`config.mk`:
```
export PLATFORM = ihp-sg13g2
export DESIGN_NAME = sipo_accum_unit_flat
export DESIGN_NICKNAME = d
export VERILOG_FILES = /design/src/rtl/sipo_pkg.sv /design/src/rtl/sipo_accum_unit_if.sv /design/src/rtl/sipo_accum_ctrl.sv /design/src/rtl/sipo_accum_unit.sv /design/src/flat_wrapper.sv
export SDC_FILE = /design/constraint.sdc
export NUM_CORES = 1
export LEC_CHECK = 0
export BUFFER_PORTS_ARGS = -buffer_cell sg13g2_buf_2
export CAP_MARGIN = 30
export CORE_MARGIN = 18
export CORE_UTILIZATION = 58
export DETAILED_ROUTE_END_ITERATION = 8
export GPL_ROUTABILITY_DRIVEN = 0
export PLACE_DENSITY = 0.93
export SLEW_MARGIN = 40
export SYNTH_ARGS = -nofsm -noshare
export SYNTH_HDL_FRONTEND = slang
export SYNTH_HIERARCHICAL = 1
export SYNTH_SLANG_ARGS = --single-unit
```
`constraint.sdc`:
```
create_clock -name clk -period 1.91 [get_ports clk]
set_input_delay 0.0955 -clock clk [delete_from_list [all_inputs] [get_ports clk]]
set_output_delay 0.0955 -clock clk [all_outputs]
set_load 0.02 [all_outputs]
```
`src/rtl/sipo_pkg.sv`:
```
// Shared types for the serial-word collector.
// State and mode encodings used by control and datapath.
package sipo_pkg;

   typedef enum logic [1:0] {
      ST_IDLE    = 2'd0,
      ST_COLLECT = 2'd1,
      ST_HOLD    = 2'd2
   } state_t;

   typedef enum logic {
      MODE_SUM  = 1'b0,
      MODE_PACK = 1'b1
   } mode_t;

endpackage

```
`src/rtl/sipo_accum_unit_if.sv`:
```
// Word input and result handshake bundle.
// master drives stimulus, slave is the collector.
interface sipo_accum_unit_if #(
   parameter int DATA_W    = 16,
   parameter int NUM_WORDS = 8,
   parameter int ACC_W     = DATA_W + $clog2(NUM_WORDS)
);

   logic                        start;
   logic                        mode;
   logic                        in_valid;
   logic [DATA_W-1:0]           sdi;
   logic                        in_ready;
   logic                        out_valid;
   logic                        out_ready;
   logic [ACC_W-1:0]            out_sum;
   logic [DATA_W*NUM_WORDS-1:0] out_vec;
   logic                        busy;
   logic                        err;

   modport master (
      output start, mode, in_valid, sdi, out_ready,
      input  in_ready, out_valid, out_sum, out_vec, busy, err
   );

   modport slave (
      input  start, mode, in_valid, sdi, out_ready,
      output in_ready, out_valid, out_sum, out_vec, busy, err
   );

endinterface

```
`src/rtl/sipo_accum_ctrl.sv`:
```
// Frame FSM and word counter.
// Produces accept/clear/load strobes for the datapath.
module sipo_accum_ctrl
   import sipo_pkg::*;
#(
   parameter int NUM_WORDS = 8,
   parameter int CNT_W     = $clog2(NUM_WORDS)
) (
   input  logic             clk,
   input  logic             rst,
   input  logic             start_i,
   input  logic             in_valid_i,
   input  logic             out_ready_i,
   output logic             in_ready_o,
   output logic             accept_o,
   output logic             clear_o,
   output logic             load_o,
   output logic             err_o,
   output logic             busy_o,
   output logic             out_valid_o,
   output logic [CNT_W-1:0] cnt_o
);

   state_t           state_q, state_d;
   logic [CNT_W-1:0] cnt_q, cnt_d;
   logic             err_q, err_d;
   logic             last;

   // State, counter and error pulse registers
   always_ff @(posedge clk or negedge rst) begin
      if (!rst) begin
         state_q <= ST_IDLE;
         cnt_q   <= '0;
         err_q   <= 1'b0;
      end else begin
         state_q <= state_d;
         cnt_q   <= cnt_d;
         err_q   <= err_d;
      end
   end

   // Next state: start restarts a frame unless a result is stuck in HOLD
   always_comb begin
      state_d = state_q;
      unique case (state_q)
         ST_IDLE: begin
            if (start_i) state_d = ST_COLLECT;
         end
         ST_COLLECT: begin
            if (start_i)   state_d = ST_COLLECT;
            else if (last) state_d = ST_HOLD;
         end
         ST_HOLD: begin
            if (out_ready_i)
               state_d = start_i ? ST_COLLECT : ST_IDLE;
         end
         default: state_d = ST_IDLE;
      endcase
   end

   // Strobes, counter update and status decoded from state
   always_comb begin
      in_ready_o  = (state_q == ST_COLLECT);
      accept_o    = in_ready_o && in_valid_i && !start_i;
      last        = accept_o &&
                    (cnt_q == CNT_W'(NUM_WORDS - 1));
      clear_o     = start_i &&
                    ((state_q != ST_HOLD) || out_ready_i);
      load_o      = last;
      err_d       = start_i &&
                    ((state_q == ST_COLLECT) ||
                     ((state_q == ST_HOLD) && !out_ready_i));
      cnt_d       = cnt_q;
      if (clear_o || last) cnt_d = '0;
      else if (accept_o)   cnt_d = cnt_q + CNT_W'(1);
      busy_o      = (state_q != ST_IDLE);
      out_valid_o = (state_q == ST_HOLD);
      err_o       = err_q;
      cnt_o       = cnt_q;
   end

endmodule

```
`src/rtl/sipo_accum_unit.sv`:
```
// Serial-word collector: sums or packs a frame of words.
// Result is registered and held until the consumer takes it.
module sipo_accum_unit
   import sipo_pkg::*;
#(
   parameter int DATA_W    = 16,
   parameter int NUM_WORDS = 8,
   parameter int SIGNED    = 0,
   parameter int ACC_W     = DATA_W + $clog2(NUM_WORDS)
) (
   input logic               clk,
   input logic               rst,
   sipo_accum_unit_if.slave  bus
);

   localparam int CNT_W = $clog2(NUM_WORDS);
   localparam int VEC_W = DATA_W * NUM_WORDS;

   logic             accept, clear, load;
   logic [CNT_W-1:0] cnt;
   mode_t            mode_q;
   logic [ACC_W-1:0] acc_q, acc_d, sum_q, ext;
   logic [VEC_W-1:0] vec_q, vec_d, ovec_q;

   sipo_accum_ctrl #(
      .NUM_WORDS (NUM_WORDS),
      .CNT_W     (CNT_W)
   ) u_ctrl (
      .clk         (clk),
      .rst         (rst),
      .start_i     (bus.start),
      .in_valid_i  (bus.in_valid),
      .out_ready_i (bus.out_ready),
      .in_ready_o  (bus.in_ready),
      .accept_o    (accept),
      .clear_o     (clear),
      .load_o      (load),
      .err_o       (bus.err),
      .busy_o      (bus.busy),
      .out_valid_o (bus.out_valid),
      .cnt_o       (cnt)
   );

   // Candidate accumulator and pack values for the current word
   always_comb begin
      ext = ACC_W'(bus.sdi);
      if (SIGNED != 0) ext = ACC_W'($signed(bus.sdi));
      acc_d = acc_q + ext;
      vec_d = vec_q;
      vec_d[cnt*DATA_W +: DATA_W] = bus.sdi;
   end

   // Working registers and the held result
   always_ff @(posedge clk or negedge rst) begin
      if (!rst) begin
         mode_q <= MODE_SUM;
         acc_q  <= '0;
         vec_q  <= '0;
         sum_q  <= '0;
         ovec_q <= '0;
      end else begin
         if (clear) begin
            mode_q <= mode_t'(bus.mode);
            acc_q  <= '0;
            vec_q  <= '0;
         end else if (accept) begin
            if (mode_q == MODE_SUM) acc_q <= acc_d;
            else                    vec_q <= vec_d;
         end
         if (load) begin
            sum_q  <= (mode_q == MODE_SUM)  ? acc_d : '0;
            ovec_q <= (mode_q == MODE_PACK) ? vec_d : '0;
         end
      end
   end

   assign bus.out_sum = sum_q;
   assign bus.out_vec = ovec_q;

endmodule

```
`src/flat_wrapper.sv`:
```
// flat-port wrapper written by rule: the top's interface ports become plain ports
module sipo_accum_unit_flat import sipo_pkg::*;
#(
   parameter int DATA_W    = 16,
   parameter int NUM_WORDS = 8,
   parameter int SIGNED    = 0,
   parameter int ACC_W     = DATA_W + $clog2(NUM_WORDS)
)
  (clk, rst, bus_start, bus_mode, bus_in_valid, bus_sdi, bus_out_ready, bus_in_ready, bus_out_valid, bus_out_sum, bus_out_vec, bus_busy, bus_err);
  sipo_accum_unit_if #(.DATA_W(DATA_W), .NUM_WORDS(NUM_WORDS), .ACC_W(ACC_W)) bus_i ();
  input logic clk;
  input logic rst;
  input wire logic [$bits(bus_i.start)-1:0] bus_start;
  input wire logic [$bits(bus_i.mode)-1:0] bus_mode;
  input wire logic [$bits(bus_i.in_valid)-1:0] bus_in_valid;
  input wire logic [$bits(bus_i.sdi)-1:0] bus_sdi;
  input wire logic [$bits(bus_i.out_ready)-1:0] bus_out_ready;
  output wire logic [$bits(bus_i.in_ready)-1:0] bus_in_ready;
  output wire logic [$bits(bus_i.out_valid)-1:0] bus_out_valid;
  output wire logic [$bits(bus_i.out_sum)-1:0] bus_out_sum;
  output wire logic [$bits(bus_i.out_vec)-1:0] bus_out_vec;
  output wire logic [$bits(bus_i.busy)-1:0] bus_busy;
  output wire logic [$bits(bus_i.err)-1:0] bus_err;
  assign bus_i.start = bus_start;
  assign bus_i.mode = bus_mode;
  assign bus_i.in_valid = bus_in_valid;
  assign bus_i.sdi = bus_sdi;
  assign bus_i.out_ready = bus_out_ready;
  assign bus_in_ready = bus_i.in_ready;
  assign bus_out_valid = bus_i.out_valid;
  assign bus_out_sum = bus_i.out_sum;
  assign bus_out_vec = bus_i.out_vec;
  assign bus_busy = bus_i.busy;
  assign bus_err = bus_i.err;
  sipo_accum_unit #(.DATA_W(DATA_W), .NUM_WORDS(NUM_WORDS), .SIGNED(SIGNED), .ACC_W(ACC_W)) u_core (.clk(clk), .rst(rst), .bus(bus_i));
endmodule
```
# After elaboration in Yosys (flattened, before gate mapping)
# Cells that the tools add are included.
[totals]
output_inout_bits = 151
regBits = 301
input_bits = 22
elab_cells = 57
[classes]
eq_ne = 8
n_mux = 17
add_sub_neg = 3
n_reduce_logical = 19
shift = 2
[op_table]
columns = ["op", "count"]
rows = [
  ["$mux W128", 4],
  ["$bwmux W128", 1],
  ["$shift A16 B34 Y128 const A", 1],
  ["$shiftx A16 B34 Y128", 1],
  ["$mux W19", 4],
  ["$neg A7 Y34", 1],
  ["$add A19 B16 Y19", 1],
  ["$mux W2", 4],
  ["$reduce_bool A2 Y1", 4],
  ["$logic_and A1 B1 Y1", 6],
  ["$mux W3", 2],
  ["$ne A2 B2 Y1 const B", 3],
  ["$pmux W2 S3", 1],
  ["$reduce_and A2 Y1", 2],
  ["$add A3 B1 Y3 const B", 1],
  ["$eq A3 B3 Y1 const B", 1],
  ["$logic_or A1 B1 Y1", 3],
  ["$ne A3 B2 Y1 const B", 1],
  ["$reduce_and A3 Y1", 1],
  ["$eq A2 B1 Y1 const B", 1],
  ["$eq A2 B2 Y1 const B", 1],
  ["$logic_not A1 Y1", 2],
  ["$logic_not A2 Y1", 1],
  ["$ne A2 B1 Y1 const B", 1],
  ["$mux W1", 1],
]

# Longest topological paths before layout
# Gate-level depths: netlist of the first run.
[depth]
ltp_word = 7
ltp_mapped = 12

# By module
# The synthesis of the first run kept the hierarchy.
[by_module_without_submodules]
columns = ["mod", "area_each_um2", "cells_each", "instances", "seq_area_each_um2"]
rows = [
  ["sipo_accum_unit", 25064.7, 1513, 1, 14451.7],
  ["sipo_accum_ctrl", 593.3, 34, 1, 293.9],
]

# Least setup slack after synthesis of the first run
# OpenSTA, ideal clock, no wires.
[synth_timing]
path_type = "register -> register"
start = "register u_core.acc_q[0]"
end = "register u_core.acc_q[13]"
required_ps = 1788
stages_incl_launch_ff = 11
path_slack_ps = 305
t_arrival_ps = 1483
path_cell_list = "dfrbpq_1 -> a21o_2 -> a221oi_1 -> o21ai_1 -> nand4_1 -> a221oi_1 -> buf_4 -> o21ai_1 -> a21o_1 -> a21oi_2 -> mux2_1"
[synth_via]
elab_chain_cells = 4
[synth_rtl]
columns = ["element", "line", "text"]
rows = [
  ["start: declaration", "sipo_accum_unit.sv:22", "logic [ACC_W-1:0] acc_q, acc_d, sum_q, ext;"],
  ["start signal: assignment", "sipo_accum_unit.sv:57", "acc_q <= '0;"],
  ["start signal: assignment", "sipo_accum_unit.sv:64", "acc_q <= '0;"],
  ["start signal: assignment", "sipo_accum_unit.sv:67", "if (mode_q == MODE_SUM) acc_q <= acc_d;"],
  ["$add A19 B16 Y19", "sipo_accum_unit.sv:48", "acc_d = acc_q + ext;"],
  ["$mux W19", "sipo_accum_unit.sv:67", ""],
  ["$mux W19", "sipo_accum_unit.sv:66", "end else if (accept) begin"],
  ["$mux W19", "sipo_accum_unit.sv:62", "if (clear) begin"],
]
# Every way passes these cells. The select of a mux whose other input is x is not followed.
# A chain may end at the register's enable or synchronous reset.

# Worst setup path in the final report of the first run
# Same ends and word-level chain as after synthesis.

==> results of run 1 <==
final cells by class:
class | count | area [µm²]
Inverter | 144 | 786
Timing Repair Buffer | 417 | 3400
Sequential cell | 301 | 14700
Fill cell | 1899 | 13600
Clock buffer | 50 | 2050
Multi-Input combinational cell | 958 | 9010
power by group through the flow:
stage / registers, W / clock network, W / logic, W
finish: 0.00863 / 0.00521 / 0.000559
global route: 0.00863 / 0.00542 / 0.000603
CTS: 0.00862 / 0.00522 / 0.000545
detailed placement: 0.00869 / 0 / 0.000536
global placement: 0.00869 / 0 / 0.000515
floorplan: 0.00870 / 0 / 0.000282
repair_timing:
action	in CTS	in global routing
hold buffers	2	0
setup endpoints to repair	2	91
setup buffers	1	7
gates resized for setup	0	4
endpoints found under the hold margin	2	0
pin swaps	1	10
cells by family (layout without fill, tap and decap cells):
kind of cell	count (synthesis)	after routing	share of synthesized area [%]
simple gates	447	447	14.8
compound gates	467	467	17.7
xor+xnor	35	35	1.98
flops	301	301	57.5
mux	9	9	0.636
buf+inv	288	611	7.45
registers in the layout, indices dropped and copies added (netlist names):
signal,cells
u_core/bus.out_vec,128
u_core/vec_q,128
u_core/acc_q,19
u_core/bus.out_sum,19
u_core/u_ctrl/cnt_o,3
u_core/u_ctrl/state_q,2
u_core/mode_q,1
u_core/u_ctrl/err_o,1
worst min-delay path, stage by stage:
cell      delay [ps]
buf_2             70
nand2_1           40
a221oi_1          60
synthesized netlist by cell type, types with 9 or more instances:
cell type	number
a22oi_1	129
nand3_1	18
buf_1	126
xor2_1	16
a21oi_1	158
mux2_1	9
and2_1	70
nor2b_1	76
inv_1	143
dfrbpq_1	301
nor2_1	59
xnor2_1	19
nand2_1	167
o21ai_1	166
buf_2	11
per-stage QoR:
step | utilization, % | setup slack [ps] | instance area (µm²) | total power (W) | hold WS (ps)
after global routing | 68.8 | -37.6 | 30000 | 0.0147 | 5.34
after detailed placement | 63.8 | -19.7 | 27800 | 0.00923 | 281
after global placement | 63.8 | 96.6 | 27800 | 0.00921 | 280
after CTS | 68.6 | 29.2 | 29900 | 0.0144 | 2.94
after floorplan | - | 305 | 25700 | 0.00898 | 193
final | 68.8 | 25.3 | 30000 | 0.0144 | 14.1
per-layer routing:
layer   routed length, µm  GRT usage, %  vias up
Metal1                  -             -     6059
Metal2              28600          30.8     5983
Metal3              24900          18.5      618
Metal4               4160         0.944        4
Metal5                  6             0        -
worst min-delay path by stage:
stage	start	cells past startpoint	endpoint	slack, ps
after global routing	bus_out_ready	3	u_core/u_ctrl/state_q[0]	5
final	bus_out_ready	3	u_core/u_ctrl/state_q[0]	10
after global placement	u_core/bus.out_vec[62]	2	u_core/bus.out_vec[62]	280
after CTS	bus_out_ready	3	u_core/u_ctrl/state_q[0]	3
after floorplan	rst	0	u_core/acc_q[0]	190
after detailed placement	u_core/bus.out_vec[71]	2	u_core/bus.out_vec[71]	280
==> results.toml, run 1 <==
[run_status]
status = "complete, no violations"

[power_and_ir_drop]
powerDensity_nw_per_um2 = 480
internal_power_w = 0.0122
ir_drop_mv = 7.17
p_leak_nw = 1070
p_sw_share_pct = 15.4
p_clk_share_pct = 36.2
power_frac_comb_pct = 3.9
p_switching_w = 0.00222
seq_power_share_pct = 59.9

[synth]
ys_ff_latch = 301
ys.flop_type = "dfrbpq_1"
synth_seq_area_share_pct = 57.5
synth_top_area_cell = "dfrbpq_1"
synthesis.area_um2 = 25700
netlist.area_leader.share_pct = 57.5
ys_top_cells_by_area = "dfrbpq_1, o21ai_1, a21oi_1, a22oi_1, nand2_1"
avgSynthCellArea_um2 = 16.6
yosys_warnings = 5
yosysUniqueCellTypes = 36
syn_inst = 1547
syn-num-nets = 1569

[sta]
clock.fmax_mhz = 531
skew_ps = 8.98
drv_fanout = 0
slew_viol_final = 0
maxSlewHeadroom_pct = 83.0
min_period_ps = 1880
fin_crit_sh_pct = 98.7
hold_violations = 0
fin_setup_tns_ps = 0
worst_pin_slew_ps = 426
setup_viol = 0

[worst_setup_path]
cp-startpoint = "u_core/acc_q[0]"
worstPathRequired_ps = 2100
worstSetupEndpointType = "flip-flop"
path_class = "flip-flop to flip-flop"
cp.arrival_ps = 2070
rrSetupSlack_ps = 30
worstReg2RegStart = "u_core/acc_q[0]"
crit_family = "compound AO/OA/AOI/OAI gates"
crit_fanout = 6
critical-path-max-stage-delay_ps = 230
cpMaxStageDelayCell = "a221oi_1"
critical_path.endpoint = "u_core/acc_q[13]"
worst-path-stages = 10
r2r-end = "u_core/acc_q[13]"
cp-start-kind = "flip-flop"
path_buf_inv = 1
worstPathCellList = "a21o_2, a221oi_1, o21ai_1, nand4_1, a221oi_1, buf_2, o21ai_1, a21o_1, a21oi_2, mux2_1"
r2r_cells = 10

[hold_path]
hp-class = "input port to flip-flop"

[placed_design]
place_hpwl_um = 43400
portBuffers = 172
dp.cells = 1810

[die]
start_util_pct = 58.8
rows = 55
die_area_um2 = 60700
fp.dieH_um = 246
num_io_pins = 173
core_area_um2 = 43600
die_x_um = 246
taps = 0

[clock_tree]
root_buffer = "buf_8"
clock_latency_ps = 300
cts_tree = "done"
cts_made_buffers = 47
numClockSinks = 301
cts_buffer_depth = 3
clk_pin_slew_ps = 30
cts-htree-levels = 3

[route]
route.detailed.drc = 0
firstDrtPassIters = 5
drt_iter0_markers = 1181
routed_wl_um = 57700
wl_per_cell_um = 30.8
detail-route-antenna-nets = 0
routed_via_density = 6.77
vias = 12700

[global_route]
track_usage_pct = 12.2
grt-ovfl-total = 0
antenna_found_initial = 0
grt_max_degree = 9
grt_pass1_vias = 12200
grt_first_pass_wirelength_um = 87600

[run]
cap_violations = 0

[cells_and_area]
antenna_cells = 0
fin_cells = 1870
final_cell_mix = "dfrbpq_1, buf_1, buf_2, nand2_1, o21ai_1"
fin_nets = 1891
drive_gt1_share_pct = 13.2
area_delta_synth_final_pct = 16.9
layout_commonest_cell = "dfrbpq_1"
Power figures use the tool's default switching activity.
==> run 2, diff against run 1 <==
CORE_MARGIN = 20   (was 18)
==> results.toml, run 2 (synthesis results as in run 1) <==
[route]
wl_metal4_um = 5100
top_layer_used = "Metal5"
routed_wl_um = 61500
metal3_length_um = 25700
drt-metal2-wl_um = 30600
firstDrtPassIters = 5
wl_per_cell_um = 32.9
drt_iter0_markers = 1132
detail-route-antenna-nets = 0
routed_via_density = 6.92
route.detailed.drc = 0
vias = 12900

[clock_tree]
numClockSinks = 301
root_buffer = "buf_8"
cts_tree = "done"
cts_buffer_depth = 3
clk_pin_slew_ps = 30
cts-htree-levels = 3
clock_latency_ps = 310
cts_made_buffers = 47

[global_route]
track_usage_pct = 12.7
grt_first_pass_wirelength_um = 92000
antenna_found_initial = 0
grt_max_degree = 9
grt-ovfl-total = 0
grt_pass1_vias = 12400

[die]
start_util_pct = 59.9
taps = 0
die_x_um = 250
die_area_um2 = 62700
num_io_pins = 173
fp.dieH_um = 250
core_area_um2 = 42800
rows = 54

[hold_path]
hp-class = "input port to flip-flop"

[sta]
holdWs_ps = 25.0
skew_ps = 10.1
fin_crit_sh_pct = 97.8
setup_viol = 0
drv_fanout = 0
clock.fmax_mhz = 536
worst_pin_slew_ps = 389
maxSlewHeadroom_pct = 84.5
slew_viol_final = 0
min_period_ps = 1870
hold_violations = 0

[worst_setup_path]
cp-start-kind = "flip-flop"
cpMaxStageDelayCell = "a221oi_1"
worstPathCellList = "a21o_2, a221oi_1, o21ai_1, buf_1, nand3_1, nand3_1, a221oi_1, or2_1, o21ai_1, or4_1"
path_buf_inv = 1
worstPathRequired_ps = 2100
crit_family = "compound AO/OA/AOI/OAI gates"
crit_fanout = 5
worstSetupEndpointType = "flip-flop"
critical-path-max-stage-delay_ps = 260
path_class = "flip-flop to flip-flop"
cp.arrival_ps = 2050

[cells_and_area]
area_delta_synth_final_pct = 17.2
final_cell_mix = "dfrbpq_1, buf_1, buf_2, nand2_1, o21ai_1"
antenna_cells = 0
layout_commonest_cell = "dfrbpq_1"
final_core_util_pct = 70.2
nFillCells = 1807
fin_nets = 1891
drive_gt1_share_pct = 13.7

[power_and_ir_drop]
p_sw_share_pct = 15.7
seq_power_share_pct = 59.7
p_leak_nw = 1020
power_frac_comb_pct = 3.9
p_clk_share_pct = 36.4
p_switching_w = 0.00227
internal_power_w = 0.0122
powerDensity_nw_per_um2 = 480
ir_drop_mv = 9.43

[run]
cap_violations = 0

[run_status]
status = "complete, no violations"

[placed_design]
place_hpwl_um = 45300
portBuffers = 172
-- run 2: path summary, 6_finish.rpt --
check / startpoint / endpoint / slack, ps / cells past startpoint
worst max register to register: u_core/acc_q[0] / u_core/acc_q[9] / 40 / 10
worst max-delay path: u_core/acc_q[0] / u_core/acc_q[9] / 40 / 10
min in group asynchronous: rst / u_core/bus.out_vec[31] / 210 / 2
worst min register to register: u_core/bus.out_sum[17] / u_core/bus.out_sum[17] / 290 / 2
worst min-delay path: bus_start / u_core/u_ctrl/err_o / 20 / 3
max in group asynchronous: rst / u_core/acc_q[7] / 1070 / 4
-- run 2: metrics by stage --
stage / total power, W / std cells / instance area, µm² / TNS, ps / setup WS [ps]
after floorplan: 0.00898 / 1547 / 25700 / 0 / 305
after global placement: 0.00921 / 1813 / 27900 / 0 / 96.3
after CTS: 0.0144 / 1865 / 30000 / 0 / 37.6
after global routing: 0.0147 / 1870 / 30100 / -39.6 / -25.4
after detailed placement: 0.00923 / 1813 / 27900 / 0 / 56.5
final: 0.0144 / 1870 / 30100 / 0 / 42.9
-- run 2: layer usage --
layer   vias to the layer above  global-route usage [%]
Metal4                        7                    1.36
Metal2                     6137                    32.6
Metal1                     6059                       -
Metal5                        -                       0
Metal3                      738                    18.4
-- run 2: worst min-delay path, delay by kind of cell --
| family | cells | cell delay [ps] |
|---|---|---|
| buf+inv | 2 | 140 |
| simple gates | 1 | 50 |
-- run 2: cell type report --
cell class                 instances  area (µm²)  share of cell area, %
clock buffer                      50        2050                   6.82
inverter                         144         786                   2.61
multi-input combinational        958        9010                   30.0
sequential                       301       14700                   49.0
timing repair buffer             417        3480                   11.6
-- run 2: power by group through the flow --
| stage | combinational [W] | sequential [W] | clock (W) |
|---|---|---|---|
| final | 0.000565 | 0.00863 | 0.00526 |
| after global routing | 0.000606 | 0.00863 | 0.00545 |
| after floorplan | 0.000282 | 0.00870 | 0 |
| after detailed placement | 0.000537 | 0.00869 | 0 |
| after global placement | 0.000516 | 0.00869 | 0 |
| after CTS | 0.000550 | 0.00862 | 0.00524 |
-- run 2: what timing repair did --
action | CTS | global route
hold buffers | 2 | 0
setup endpoints to repair | 3 | 11
pin swaps | 0 | 8
gates resized for setup | 1 | 6
hold endpoints to repair | 2 | 0
setup buffers | 0 | 5
==> run 3, diff against run 2 <==
CORE_MARGIN = 22   (was 20)
SETUP_SLACK_MARGIN = 0.05   (was unset)
==> results.toml, run 3 (synthesis results as in run 1) <==
[run_status]
status = "complete, no violations"

[clock_tree]
cts_buffer_depth = 3
numClockSinks = 301
root_buffer = "buf_8"
clk_pin_slew_ps = 30
cts-htree-levels = 3
cts_made_buffers = 47
cts_tree = "done"
clock_latency_ps = 310

[worst_setup_path]
worstPathRequired_ps = 2100
cpMaxStageDelayCell = "a221oi_1"
cp-start-kind = "flip-flop"
path_class = "flip-flop to flip-flop"
crit_fanout = 4
critical-path-max-stage-delay_ps = 240
worstSetupEndpointType = "flip-flop"
cp.arrival_ps = 2000
worstPathCellList = "a21o_2, a221oi_1, o21ai_1, buf_1, nand3_1, nand3_1, a221oi_1, or2_1, o21ai_1, or4_1"

[die]
rows = 55
die_area_um2 = 64700
core_area_um2 = 43700
die_x_um = 254
num_io_pins = 173
taps = 0
fp.dieH_um = 254
start_util_pct = 58.7

[route]
drt-metal2-wl_um = 29600
route.detailed.drc = 0
detail-route-antenna-nets = 0
vias = 12800
routed_wl_um = 60300
drt_iter0_markers = 1074
wl_per_cell_um = 32.1
metal3_length_um = 25700
routed_via_density = 6.83
wl_metal4_um = 4800
firstDrtPassIters = 5

[placed_design]
placed_area_um2 = 27900
portBuffers = 172
place_hpwl_um = 44500

[global_route]
grt_first_pass_wirelength_um = 90400
antenna_found_initial = 0
track_usage_pct = 12.0
grt_max_degree = 9
grt-ovfl-total = 0
grt_pass1_vias = 12300

[sta]
slew_viol_final = 0
worst_pin_slew_ps = 338
fin_crit_sh_pct = 94.8
clock.fmax_mhz = 552
min_period_ps = 1810
skew_ps = 11.8
drv_fanout = 0
hold_violations = 0
rsz0062_at_grt = "yes"
setup_viol = 0
maxSlewHeadroom_pct = 86.5

[cells_and_area]
layout_commonest_cell = "dfrbpq_1"
final_core_util_pct = 68.8
postLayoutCellArea_um2 = 30100
final_cell_mix = "dfrbpq_1, buf_1, buf_2, nand2_1, o21ai_1"
fin_nets = 1898
drive_gt1_share_pct = 13.5
antenna_cells = 0
area_delta_synth_final_pct = 17.2

[power_and_ir_drop]
ir_drop_mv = 7.37
internal_power_w = 0.0122
p_leak_nw = 1070
power_frac_comb_pct = 3.9
seq_power_share_pct = 59.8
p_sw_share_pct = 15.6
p_switching_w = 0.00225
powerDensity_nw_per_um2 = 480
p_clk_share_pct = 36.3

[hold_path]
hp-class = "input port to flip-flop"

[run]
cap_violations = 0
run 3: worst max-delay path, delay by kind of cell (launching register included):
family / cells / cell delay [ps]
AOI/OAI and AO/OA: 5 / 790
and+or+nand+nor: 4 / 590
DFF: 1 / 200
buffers and inverters: 1 / 110
run 3: final cells by class:
type                       instances  area [µm²]
sequential                       301       14800
fill                            1901       13600
multi-input combinational        958        9010
timing repair buffer             424        3480
clock buffer                      50        2050
inverter                         144         786
run 3: metrics by stage:
| step | std cells | hold WS (ps) | setup TNS (ps) | worst slack, ps | power [W] |
|---|---|---|---|---|---|
| CTS | 1868 | 16.5 | 0 | 78.0 | 0.0144 |
| detailed placement | 1814 | 281 | 0 | 34.0 | 0.00923 |
| finish | 1877 | 35.7 | 0 | 99.1 | 0.0144 |
| floorplan | 1547 | 193 | 0 | 305 | 0.00898 |
| global placement | 1814 | 279 | 0 | 93.1 | 0.00921 |
| global route | 1877 | 35.1 | -3.27 | -3.27 | 0.0147 |
run 3: path summary, 6_finish.rpt:
path | cells after the start | start | slack (ps) | to
max reg2reg | 10 | u_core/acc_q[1] | 100 | u_core/acc_q[9]
min | 3 | bus_sdi[4] | 40 | u_core/vec_q[4]
min reg2reg | 2 | u_core/bus.out_vec[75] | 290 | u_core/bus.out_vec[75]
max | 10 | u_core/acc_q[1] | 100 | u_core/acc_q[9]
max in group asynchronous | 4 | rst | 1100 | u_core/vec_q[17]
min in group asynchronous | 2 | rst | 230 | u_core/bus.out_vec[88]
run 3: power by group through the flow:
stage / clock network (W) / logic [W] / registers [W]
6_report: 0.00524 / 0.000568 / 0.00863
5_1_grt: 0.00545 / 0.000609 / 0.00863
4_1_cts: 0.00524 / 0.000551 / 0.00862
3_5_place_dp: 0 / 0.000538 / 0.00869
3_3_place_gp: 0 / 0.000518 / 0.00869
2_1_floorplan: 0 / 0.000282 / 0.00870
run 3: repair_timing:
action / CTS / global route
endpoints found under the hold margin: 3 / 0
gates resized for setup: 1 / 8
gates cloned: 0 / 0
pin swaps: 1 / 10
endpoints found under the setup margin: 10 / 30
setup buffers: 1 / 9
hold buffers: 3 / 0
run 3: routing by layer:
layer	part of all wire (%)	up-vias	GRT usage, %
Metal1	-	6063	-
Metal2	49	6058	30.0
Metal3	43	676	18.0
Metal4	8.0	20	1.16
Metal5	0.24	-	0.0107
